==> config.mk <==
export PLATFORM = ihp-sg13g2
export DESIGN_NAME = logic_op_sequencer_flat
export DESIGN_NICKNAME = d
export VERILOG_FILES = /design/src/rtl/logic_op_sequencer_if.sv /design/src/rtl/logic_op_sequencer.sv /design/src/flat_wrapper.sv
export SDC_FILE = /design/constraint.sdc
export NUM_CORES = 1
export LEC_CHECK = 0
export ABC_AREA = 0
export BUFFER_PORTS_ARGS = -buffer_cell sg13g2_buf_4
export CORE_AREA = 18 18 86 89
export DETAILED_ROUTE_END_ITERATION = 6
export DIE_AREA = 0 0 104 107
export PLACE_DENSITY = 0.87
export SLEW_MARGIN = 20
export SYNTH_ARGS = -nofsm -noshare
export SYNTH_HDL_FRONTEND = slang
export SYNTH_SLANG_ARGS = --single-unit
==> constraint.sdc <==
create_clock -name clk -period 3 [get_ports clk]
set_clock_uncertainty 0.05 [all_clocks]
set_input_delay 0.3 -clock clk [delete_from_list [all_inputs] [get_ports clk]]
set_output_delay 0.3 -clock clk [all_outputs]
set_load 0.05 [all_outputs]
==> src/rtl/logic_op_sequencer_if.sv <==
// Valid/ready command and result channels of the 4-bit ALU logic path.
// The stimulus source is the master; the sequencer is the slave.
interface logic_op_sequencer_if #(
   parameter int DATA_W = 4
);
   logic              in_valid;
   logic              in_ready;
   logic [2:0]        in_op;
   logic [DATA_W-1:0] in_a;
   logic [DATA_W-1:0] in_b;
   logic              in_acc_sel;

   logic              out_valid;
   logic              out_ready;
   logic [DATA_W-1:0] out_result;
   logic [2:0]        out_op;
   logic              out_zero;
   logic              out_parity;
   logic              out_err;

   modport master (
      output in_valid, in_op, in_a, in_b, in_acc_sel, out_ready,
      input  in_ready, out_valid, out_result, out_op, out_zero, out_parity, out_err
   );

   modport slave (
      input  in_valid, in_op, in_a, in_b, in_acc_sel, out_ready,
      output in_ready, out_valid, out_result, out_op, out_zero, out_parity, out_err
   );
endinterface

==> src/rtl/logic_op_sequencer.sv <==
// Logic-op command unit: evaluates one of seven bitwise functions per accepted
// command, chains through a 4-bit accumulator and returns a registered result beat.
module logic_op_sequencer #(
   parameter int DATA_W = 4,
   parameter int CNT_W  = 8
) (
   input  logic                  clk,
   input  logic                  rst,
   logic_op_sequencer_if.slave   bus,
   output logic [DATA_W-1:0]     acc,
   output logic [CNT_W-1:0]      op_count
);

   typedef enum logic [2:0] {
      OP_AND  = 3'd0,
      OP_NAND = 3'd1,
      OP_OR   = 3'd2,
      OP_NOR  = 3'd3,
      OP_XOR  = 3'd4,
      OP_XNOR = 3'd5,
      OP_NOT  = 3'd6,
      OP_ILL  = 3'd7
   } op_e;

   logic              accept;
   logic              legal;
   logic [DATA_W-1:0] eff_a;
   logic [DATA_W-1:0] result;

   // NOTE: in_ready depends on out_ready combinationally so a full output
   // register can drain and take the next command on the same edge.
   assign bus.in_ready = ~rst & (~bus.out_valid | bus.out_ready);
   assign accept       = bus.in_valid & bus.in_ready;

   always_comb begin
      eff_a  = bus.in_acc_sel ? acc : bus.in_a;
      result = '0;
      legal  = 1'b1;
      case (op_e'(bus.in_op))
         OP_AND:  result = eff_a & bus.in_b;
         OP_NAND: result = ~(eff_a & bus.in_b);
         OP_OR:   result = eff_a | bus.in_b;
         OP_NOR:  result = ~(eff_a | bus.in_b);
         OP_XOR:  result = eff_a ^ bus.in_b;
         OP_XNOR: result = ~(eff_a ^ bus.in_b);
         OP_NOT:  result = ~eff_a;
         default: legal  = 1'b0;
      endcase
   end

   always_ff @(posedge clk) begin
      if (rst) begin
         bus.out_valid  <= 1'b0;
         bus.out_result <= '0;
         bus.out_op     <= '0;
         bus.out_zero   <= 1'b0;
         bus.out_parity <= 1'b0;
         bus.out_err    <= 1'b0;
         acc            <= '0;
         op_count       <= '0;
      end else if (accept) begin
         // An illegal op still produces a beat (result 0) but leaves acc/op_count alone.
         bus.out_valid  <= 1'b1;
         bus.out_result <= result;
         bus.out_op     <= bus.in_op;
         bus.out_zero   <= (result == '0);
         bus.out_parity <= ^result;
         bus.out_err    <= ~legal;
         if (legal) begin
            acc <= result;
            if (op_count != '1)
               op_count <= op_count + CNT_W'(1);
         end
      end else if (bus.out_ready) begin
         bus.out_valid <= 1'b0;
      end
   end

endmodule

==> src/flat_wrapper.sv <==
// flat-port wrapper written by rule: the top's interface ports become plain ports
module logic_op_sequencer_flat 
#(
   parameter int DATA_W = 4,
   parameter int CNT_W  = 8
)
  (clk, rst, acc, op_count, bus_in_valid, bus_in_op, bus_in_a, bus_in_b, bus_in_acc_sel, bus_out_ready, bus_in_ready, bus_out_valid, bus_out_result, bus_out_op, bus_out_zero, bus_out_parity, bus_out_err);
  logic_op_sequencer_if #(.DATA_W(DATA_W)) bus_i ();
  input  logic clk;
  input  logic rst;
  output logic [DATA_W-1:0] acc;
  output logic [CNT_W-1:0] op_count;
  input wire logic [$bits(bus_i.in_valid)-1:0] bus_in_valid;
  input wire logic [$bits(bus_i.in_op)-1:0] bus_in_op;
  input wire logic [$bits(bus_i.in_a)-1:0] bus_in_a;
  input wire logic [$bits(bus_i.in_b)-1:0] bus_in_b;
  input wire logic [$bits(bus_i.in_acc_sel)-1:0] bus_in_acc_sel;
  input wire logic [$bits(bus_i.out_ready)-1:0] bus_out_ready;
  output wire logic [$bits(bus_i.in_ready)-1:0] bus_in_ready;
  output wire logic [$bits(bus_i.out_valid)-1:0] bus_out_valid;
  output wire logic [$bits(bus_i.out_result)-1:0] bus_out_result;
  output wire logic [$bits(bus_i.out_op)-1:0] bus_out_op;
  output wire logic [$bits(bus_i.out_zero)-1:0] bus_out_zero;
  output wire logic [$bits(bus_i.out_parity)-1:0] bus_out_parity;
  output wire logic [$bits(bus_i.out_err)-1:0] bus_out_err;
  assign bus_i.in_valid = bus_in_valid;
  assign bus_i.in_op = bus_in_op;
  assign bus_i.in_a = bus_in_a;
  assign bus_i.in_b = bus_in_b;
  assign bus_i.in_acc_sel = bus_in_acc_sel;
  assign bus_i.out_ready = bus_out_ready;
  assign bus_in_ready = bus_i.in_ready;
  assign bus_out_valid = bus_i.out_valid;
  assign bus_out_result = bus_i.out_result;
  assign bus_out_op = bus_i.out_op;
  assign bus_out_zero = bus_i.out_zero;
  assign bus_out_parity = bus_i.out_parity;
  assign bus_out_err = bus_i.out_err;
  logic_op_sequencer #(.DATA_W(DATA_W), .CNT_W(CNT_W)) u_core (.clk(clk), .rst(rst), .bus(bus_i), .acc(acc), .op_count(op_count));
endmodule
==> flow_summary.json, run 1 <==
{
  "min_path_type": "in2reg",
  "grt_first_pass_wirelength_mm": 8.236,
  "p_leak_nw": 102.1,
  "start_kind": "input pin",
  "clockBufferDepth": 2,
  "placed_cell_area_sq_um": 3268,
  "ir_worst_vdd_uv": 1397,
  "cp.required_ns": 3.03,
  "initial_core_util_pct": 56.19,
  "cap_violations": 0,
  "drt_wl_total_mm": 5.223,
  "port_buffers": 39,
  "critPathMostFrequentCell": "xnor2_1",
  "gr-usage-metal4_pct": 0.4119,
  "switching_share_pct": 22.36,
  "hpwl_mm": 4.337,
  "tns_ns": 0,
  "path_buf_inv": 2,
  "cts-buffers-inserted": 5,
  "first_pass_iters": 4,
  "worst_slew_pin_slew_ns": 0.1945,
  "ctsResizeCount": 0,
  "place.gp.congestion": 0.5149,
  "p_switching_uw": 154.5,
  "grt_busiest_layer": "Metal2",
  "power_uw": 691.0,
  "cts.sinks": 23,
  "io_pins": 40,
  "fmaxAchievable_mhz": 755.2,
  "syn_inst": 154,
  "power_frac_clock_pct": 13.9,
  "critPathCaptureType": "flop",
  "gr-usage-metal2_pct": 20.05,
  "grt_pass1_vias": 1274,
  "pre_cts_ws_ns": 1.481,
  "dieArea_sq_um": 11130,
  "cp_top_family": "simple AND/OR/NAND/NOR gates",
  "crit_type": "in2reg",
  "postCtsHoldBufs": 0,
  "syn_to_final_growth_pct": 28.26,
  "final_cells": 221,
  "synth_ff_type": "dfrbpq_1",
  "drc_errors": 0,
  "slowest_delay_ns": 0.18,
  "ant_nets": 0,
  "antenna_cells": 0,
  "grt_usage_pct": 6.937,
  "clock_latency_ns": 0.20,
  "post-route-cell-area_sq_um": 3319,
  "yosysSeqAreaShare_pct": 43.55,
  "rsz0062_at_grt": "no",
  "synth_cell_types": 33,
  "status": "finished, final reports clean",
  "p_comb_share_pct": 21.8,
  "cellPowerDensity_nw_per_um2": 208.2,
  "final_nets": 238,
  "drtIter0Drc": 79,
  "intPower_uw": 536.4,
  "vias": 1248,
  "rows": 18,
  "synth.cell_area_sq_um": 2587,
  "worstPathCellList": "buf_4, buf_1, nand2b_1, nor3_1, nor3_2, and3_2, xnor2_1, xnor2_1, o21ai_1",
  "fin_crit_sh_pct": 44.14,
  "cts_root_buf": "buf_2",
  "post_drt_wl_per_cell_microns": 23.63,
  "yosysMostFrequentCell": "dfrbpq_1",
  "pwr-share-seq_pct": 64.4,
  "synthTopCellsByCount": "dfrbpq_1, nor2_1, nand2_1, nand3_1, nor3_1",
  "die_h_microns": 107,
  "ys_ff_latch": 23,
  "dp_cells": 215,
  "setup_ws_ns": 1.676,
  "drt-vias-per-instance": 5.647,
  "drive_gt1_share_pct": 27.60,
  "clkTransAtPathRegs_ns": 0.07,
  "n_fill_cell": 213,
  "grt_overflow_total": 0,
  "cts_tree": "built",
  "fin_crit_ns": 1.324,
  "cp_slowest_cell": "nor3_1",
  "die_x_microns": 104,
  "synth_area_leaders": "dfrbpq_1, mux2_1, xnor2_1, nor2_1, nand3_1",
  "yosysTopAreaCell": "dfrbpq_1",
  "setup_violations": 0,
  "holdWs_ns": 0.1999,
  "grt_max_degree": 9,
  "worstPathMaxFanout": 7,
  "finalHoldViolations": 0,
  "htreeDepth": 2,
  "crit_arrival_ns": 1.35,
  "tap_cells": 0,
  "drv_slew": 0,
  "antenna_found_initial": 0,
  "grt_use_metal3_pct": 9.055,
  "syn_avg_cell_area_sq_um": 16.80,
  "drv_fanout": 0,
  "core_area_sq_um": 4605,
  "cts_setup_buffers": 0,
  "synth_top_area_share_pct": 43.55,
  "slew_headroom_pct": 92.24,
  "fin_util_pct": 72.06,
  "yosys_warnings": 1
}
[cells by family after synthesis]
kind of cell | after synthesis | synth area share, %
simple gates | 79 | 28.75
other cells | 1 | 0.2805
flops | 23 | 43.55
mux | 13 | 9.397
xor+xnor | 13 | 7.293
compound gates | 17 | 7.013
buf+inv | 8 | 3.717
[area by class of cell]
type	count	area, sq um	area share [%]
clock buffers	5	45.36	1.367
inverters	5	29.03	0.8748
repair buffers	42	587.9	17.71
multi-input cells	122	1357	40.90
clock inverters	1	5.443	0.1640
flip-flops and latches	23	1127	33.95
tie cells	23	166.9	5.030
[worst paths after layout]
path | startpoint | to | slack [ns] | cells after the start
max | bus_in_op[0] | u_core.bus.out_parity | 1.68 | 9
min | rst | u_core.bus.out_zero | 0.20 | 2
max reg2reg | u_core.bus.out_valid | u_core.op_count[5] | 1.74 | 7
min reg2reg | u_core.bus.out_op[1] | u_core.bus.out_op[1] | 0.26 | 2
[power by group through the flow]
stage               sequential, mW  combinational, mW  clock [mW]
finish                       0.445              0.150      0.0958
detailed placement           0.453              0.150           0
global placement             0.452              0.147           0
global route                 0.446              0.162       0.111
CTS                          0.445              0.150       0.100
floorplan                    0.482             0.0692           0
[placed cells by master (no fill, tap or decap)]
master,Yosys,routed
nor2b_1,4,4
buf_2,0,5
nand3b_1,1,1
or2_1,2,2
nand3_1,11,11
a21oi_2,1,1
inv_1,4,5
nand2b_1,3,3
and4_2,1,1
nand2_1,13,13
o21ai_1,6,6
a21o_1,6,6
xor2_1,3,3
nor2_1,15,15
and3_2,2,2
dfrbpq_1,23,23
a21oi_1,4,4
and3_1,1,1
mux2_1,9,9
or4_1,1,1
and4_1,3,3
xnor2_1,10,10
buf_1,1,3
nor3_2,3,3
nor3_1,11,11
nor2_2,4,4
mux2_2,4,4
and2_1,2,2
buf_4,1,39
nand4_1,1,1
nor2b_2,1,1
inv_2,1,1
tiehi,1,23
[state kept, by name, summed over array words and instances (netlist names)]
name	flops
u_core.acc	4
u_core.bus.out_parity	1
u_core.bus.out_zero	1
u_core.bus.out_valid	1
u_core.bus.out_op	3
u_core.op_count	8
u_core.bus.out_err	1
u_core.bus.out_result	4
[routing by layer]
layer,wire [microns],share of wire [%]
Metal2,2911,56
Metal5,0,0
Metal4,202,3.9
Metal3,2108,40
Power figures use the tool's default switching activity.
==> inputs of run 2 (changes only) <==
--- a/config.mk
+++ b/config.mk
@@ -7,10 +7,10 @@
 export LEC_CHECK = 0
 export ABC_AREA = 0
 export BUFFER_PORTS_ARGS = -buffer_cell sg13g2_buf_4
-export CORE_AREA = 18 18 86 89
+export CORE_AREA = 18 18 92 95
 export DETAILED_ROUTE_END_ITERATION = 6
-export DIE_AREA = 0 0 104 107
-export PLACE_DENSITY = 0.87
+export DIE_AREA = 0 0 110 113
+export PLACE_DENSITY = 0.78
 export SLEW_MARGIN = 20
 export SYNTH_ARGS = -nofsm -noshare
 export SYNTH_HDL_FRONTEND = slang
==> constraint.sdc (replaced) <==
create_clock -name clk -period 1.2 [get_ports clk]
set_clock_uncertainty 0.05 [all_clocks]
set_input_delay 0.12 -clock clk [delete_from_list [all_inputs] [get_ports clk]]
set_output_delay 0.12 -clock clk [all_outputs]
set_load 0.05 [all_outputs]
==> run 2 against run 1 <==
  * Non-clock buffer count increased by 30
  * Utilization decreased by 6.4 points
  * First-iteration DRC count down 7.6%
  * Critical path type is now reg2reg
  * Highest routed layer is now Metal5
==> flow_summary.json, run 2 (synthesized netlist as in run 1, its figures left out) <==
{
  "place.gp.congestion": 0.4896,
  "first_pass_iters": 4,
  "drv_fanout": 0,
  "status": "finished, final reports clean",
  "fmaxAchievable_mhz": 839.4,
  "drt_wl_total_mm": 5.186,
  "fin_crit_ns": 1.191,
  "ant_nets": 0,
  "largest_reg_flops": 8,
  "drive_gt1_share_pct": 30.83,
  "dieArea_sq_um": 12430,
  "ir_worst_vdd_uv": 6950,
  "wl_metal4_microns": 44,
  "initial_core_util_pct": 46.60,
  "cts.sinks": 23,
  "final_cells": 253,
  "min_path_type": "in2reg",
  "finalHoldViolations": 0,
  "grt_usage_pct": 6.087,
  "worstPathMaxFanout": 5,
  "wl_metal3_mm": 1.956,
  "cts-buffers-inserted": 5,
  "grt_max_degree": 9,
  "final_cell_mix": "buf_4, buf_1, tiehi",
  "htreeDepth": 2,
  "layout_commonest_cell": "buf_4",
  "cts_tree": "built",
  "crit_type": "reg2reg",
  "cp.required_ns": 1.22,
  "core_area_sq_um": 5552,
  "tap_cells": 0,
  "io_pins": 40,
  "drv_slew": 0,
  "hpwl_mm": 4.275,
  "clock_latency_ns": 0.19,
  "grt_pass1_vias": 1329,
  "vias": 1304,
  "fin_crit_sh_pct": 99.27,
  "drtIter0Drc": 73,
  "rsz0062_at_grt": "yes",
  "p_leak_nw": 141.3,
  "slew_headroom_pct": 93.24,
  "dp_cells": 237,
  "top_register": "u_core.op_count",
  "start_kind": "flop",
  "antenna_found_initial": 0,
  "port_buffers": 39,
  "grt_first_pass_wirelength_mm": 8.352,
  "drc_errors": 0,
  "pre_cts_ws_ns": -0.07150,
  "worst_slew_pin_slew_ns": 0.1694,
  "clockBufferDepth": 2,
  "fin_util_pct": 65.62,
  "cts_root_buf": "buf_4",
  "antenna_cells": 0,
  "cap_violations": 0,
  "die_x_microns": 110,
  "rows": 20,
  "tns_ns": 0,
  "final_nets": 268,
  "cellPowerDensity_nw_per_um2": 517.4,
  "setup_ws_ns": 0.008713,
  "post_drt_wl_per_cell_microns": 20.50,
  "reg_top3": "u_core.op_count x8, u_core.acc x4, u_core.bus.out_result x4",
  "die_h_microns": 113,
  "critPathCaptureType": "flop",
  "drt-vias-per-instance": 5.154,
  "setup_violations": 0,
  "wirelength_metal2_mm": 3.177,
  "syn_to_final_growth_pct": 40.81,
  "crit_arrival_ns": 1.21,
  "clkTransAtPathRegs_ns": 0.05,
  "grt_overflow_total": 0
}
-- run 2: worst paths after layout --
kind | start | to | slack [ns] | cells after the start
max reg2reg | u_core.acc[0] | u_core.bus.out_zero | 0.009 | 7
min reg2reg | u_core.bus.out_parity | u_core.bus.out_parity | 0.25 | 2
max | u_core.acc[0] | u_core.bus.out_zero | 0.009 | 7
min | bus_in_valid | u_core.bus.out_valid | 0.07 | 3
-- run 2: metrics by stage --
stage / area (sq um) / hold WS [ns] / power, mW
after detailed placement: 3458 / 0.2371 / 1.536
final: 3643 / 0.06641 / 1.885
after floorplan: 2762 / 0.1734 / 1.383
after global routing: 3643 / 0.07366 / 1.951
after global placement: 3458 / 0.2295 / 1.530
after CTS: 3580 / 0.06143 / 1.879
-- run 2: final cells by class --
| cell class | count | area, sq um |
|---|---|---|
| fill | 293 | 1909 |
| multi-input combinational | 122 | 1393 |
| sequential | 23 | 1139 |
| timing repair buffer | 72 | 821.9 |
| tie | 23 | 166.9 |
| clock buffer | 7 | 87.09 |
| inverter | 5 | 29.03 |
| clock inverter | 1 | 5.443 |
-- run 2: where the power goes --
part | internal (mW) | switching (mW)
Clock | 0.175 | 0.170
Sequential | 1.10 | 0.0202
Combinational | 0.193 | 0.225
-- run 2: critical path: stages, from the launching register on --
cell,delay [ns]
dfrbpq_2,0.20
mux2_2,0.17
and4_1,0.10
nor3_2,0.09
and3_2,0.16
nand2_1,0.05
or4_1,0.18
a21oi_2,0.06
-- run 2: layer usage --
metal / vias up / part of all wire [%] / GRT usage (%)
Metal2: 558 / 61 / 17.51
Metal5: - / 0.15 / 0
Metal1: 731 / - / -
Metal4: 2 / 0.85 / 0
Metal3: 13 / 38 / 8.288
-- run 2: timing repair --
action / in CTS / in global routing
hold buffers: 0 / 0
gates resized for setup: 1 / 5
setup buffers: 3 / 5
endpoints found under the setup margin: 2 / 8
pin swaps: 6 / 4
==> inputs of run 3 (changes only) <==
--- a/config.mk
+++ b/config.mk
@@ -7,10 +7,11 @@
 export LEC_CHECK = 0
 export ABC_AREA = 0
 export BUFFER_PORTS_ARGS = -buffer_cell sg13g2_buf_4
-export CORE_AREA = 18 18 92 95
+export CORE_AREA = 18 18 91 94
+export CTS_BUF_LIST = sg13g2_buf_2
 export DETAILED_ROUTE_END_ITERATION = 6
-export DIE_AREA = 0 0 110 113
-export PLACE_DENSITY = 0.78
+export DIE_AREA = 0 0 109 112
+export PLACE_DENSITY = 0.8
 export SLEW_MARGIN = 20
 export SYNTH_ARGS = -nofsm -noshare
 export SYNTH_HDL_FRONTEND = slang
==> run 3 against run 2 <==
  * The run now ends with negative setup slack unresolved
  * Register-to-register slack worse by 0.03 ns
  * Non-clock buffer count shrank 8
  * Clock power fell by 19%
  * Sequential share of layout area increased by 0.83 points
  * Worst setup slack got worse by 0.028 ns
  * Hold slack worse by 0.012 ns
  * Count of clock-buffer cells in the layout stayed put
  * Sequential cell count unchanged
  * Critical path type unchanged
  * Largest cell class unchanged
  * Highest routed layer is now Metal4
==> flow_summary.json, run 3 (synthesized netlist as in run 1, its figures left out) <==
{
  "status": "complete, but fails checks",
  "violations": "negative setup slack",
  "drc_errors": 0,
  "intPower_mw": 1.401,
  "slew_headroom_pct": 92.47,
  "crit_type": "reg2reg",
  "drt_wl_total_mm": 5.302,
  "io_pins": 40,
  "grt_pass1_vias": 1348,
  "clockBufferDepth": 2,
  "cts-buffers-inserted": 5,
  "grt_overflow_total": 0,
  "largest_reg_flops": 8,
  "reg_top3": "u_core.op_count x8, u_core.acc x4, u_core.bus.out_result x4",
  "timing.reg2reg.setup_slack_ns": -0.02,
  "wl_metal4_microns": 147,
  "p_switching_uw": 409.3,
  "syn_to_final_growth_pct": 37.17,
  "ant_nets": 0,
  "first_pass_iters": 4,
  "final_cell_mix": "buf_4, tiehi, buf_1",
  "dp_cells": 229,
  "hpwl_mm": 4.445,
  "whs_endpoint": "u_core.bus.out_valid",
  "worst_slew_pin_slew_ns": 0.1888,
  "power_frac_clock_pct": 15.5,
  "ir_worst_vdd_uv": 5306,
  "die_x_microns": 109,
  "p_comb_share_pct": 22.9,
  "htreeDepth": 2,
  "drtIter0Drc": 85,
  "r2r-end": "u_core.bus.out_parity",
  "placed_cell_area_sq_um": 3387,
  "switching_share_pct": 22.61,
  "reg2reg_depth": 7,
  "grt_usage_pct": 6.393,
  "final_nets": 260,
  "final_cells": 245,
  "antenna_cells": 0,
  "die_h_microns": 112,
  "core_area_sq_um": 5206,
  "drive_gt1_share_pct": 32.65,
  "crit_arrival_ns": 1.25,
  "clkTransAtPathRegs_ns": 0.06,
  "cp.required_ns": 1.23,
  "seq_area_sq_um": 1139,
  "hold_start": "bus_in_valid",
  "vias": 1309,
  "setup_ws_ns": -0.01918,
  "fmaxAchievable_mhz": 820.2,
  "setup_violations": 2,
  "clock_latency_ns": 0.21,
  "drv_slew": 0,
  "pwr-share-seq_pct": 61.6,
  "dieArea_sq_um": 12210,
  "postCtsHoldBufs": 0,
  "multi_input_area_sq_um": 1392,
  "initial_core_util_pct": 49.70,
  "min_path_type": "in2reg",
  "wl_metal3_mm": 2.134,
  "cts.sinks": 23,
  "grt_max_degree": 9,
  "critPathCaptureType": "flop",
  "post_drt_wl_per_cell_microns": 21.64,
  "post-route-cell-area_sq_um": 3549,
  "n_fill_cell": 256,
  "holdPathStages": 3,
  "drv_fanout": 0,
  "start_kind": "flop",
  "r2r-start": "u_core.acc[2]",
  "layout_commonest_cell": "buf_4",
  "fin_crit_sh_pct": 101.6,
  "antenna_found_initial": 0,
  "tap_cells": 0,
  "port_buffers": 39,
  "cts_root_buf": "buf_2",
  "rows": 19,
  "grt_first_pass_wirelength_mm": 8.568,
  "top_register": "u_core.op_count",
  "drt-vias-per-instance": 5.343,
  "rsz0062_at_grt": "yes",
  "cellPowerDensity_nw_per_um2": 510.1,
  "power_mw": 1.810,
  "p_leak_nw": 127.6,
  "wirelength_metal2_mm": 3.019,
  "cap_violations": 0,
  "cts_tree": "built",
  "fin_crit_ns": 1.219,
  "place.gp.congestion": 0.5237,
  "finalHoldViolations": 0,
  "worstPathMaxFanout": 4
}
-- run 3: area by class of cell --
type	count	area share, %
Multi-Input combinational cell	122	39.21
Sequential cell	23	32.11
Timing Repair Buffer	64	21.22
Tie cell	23	4.703
Clock buffer	7	1.789
Inverter	5	0.8180
Clock inverter	1	0.1534
-- run 3: stage by stage --
stage	setup WS, ns	hold WS (ns)	util (%)	TNS [ns]
3_5_place_dp	-0.08665	0.2367	65.07	-0.1939
4_1_cts	-0.03148	0.05641	67.24	-0.06273
6_report	-0.01918	0.05459	68.18	-0.02686
3_3_place_gp	-0.03000	0.2313	65.07	-0.04835
5_1_grt	-0.1060	0.03409	68.18	-0.3692
2_1_floorplan	0.007928	0.1734	-	0
-- run 3: power groups by stage --
stage / clock, mW / sequential [mW] / combinational (mW)
final: 0.280 / 1.12 / 0.415
after global routing: 0.318 / 1.12 / 0.446
after CTS: 0.287 / 1.12 / 0.404
after detailed placement: 0 / 1.14 / 0.393
after global placement: 0 / 1.14 / 0.382
after floorplan: 0 / 1.21 / 0.174
-- run 3: worst max-delay path by stage --
stage / start / end / slack [ns]
3_3_place_gp: bus_in_acc_sel / u_core.bus.out_parity / -0.03
2_1_floorplan: u_core.op_count[2] / u_core.op_count[5] / 0.008
5_1_grt: u_core.acc[2] / u_core.bus.out_parity / -0.11
3_5_place_dp: bus_in_acc_sel / u_core.bus.out_parity / -0.09
4_1_cts: u_core.acc[3] / u_core.bus.out_zero / -0.03
6_report: u_core.acc[2] / u_core.bus.out_parity / -0.02
-- run 3: layer usage --
| metal | part of all wire [%] | track usage [%] |
|---|---|---|
| Metal2 | 57 | 18.47 |
| Metal3 | 40 | 8.609 |
| Metal4 | 2.8 | 0 |
| Metal5 | 0 | 0 |
-- run 3: worst max-delay path, stage by stage (launching register included) --
cell      delay [ns]
dfrbpq_2        0.20
mux2_2          0.15
and4_2          0.12
nor3_2          0.10
nand3_1         0.16
xnor2_1         0.14
xnor2_1         0.11
o21ai_1         0.08
-- run 3: what timing repair did --
action                                  CTS  global route
endpoints found under the setup margin    2            12
setup buffers                             4             4
hold endpoints to repair                  0             0
gates cloned                              0             0
pin swaps                                 8            10
gates resized for setup                   3             4
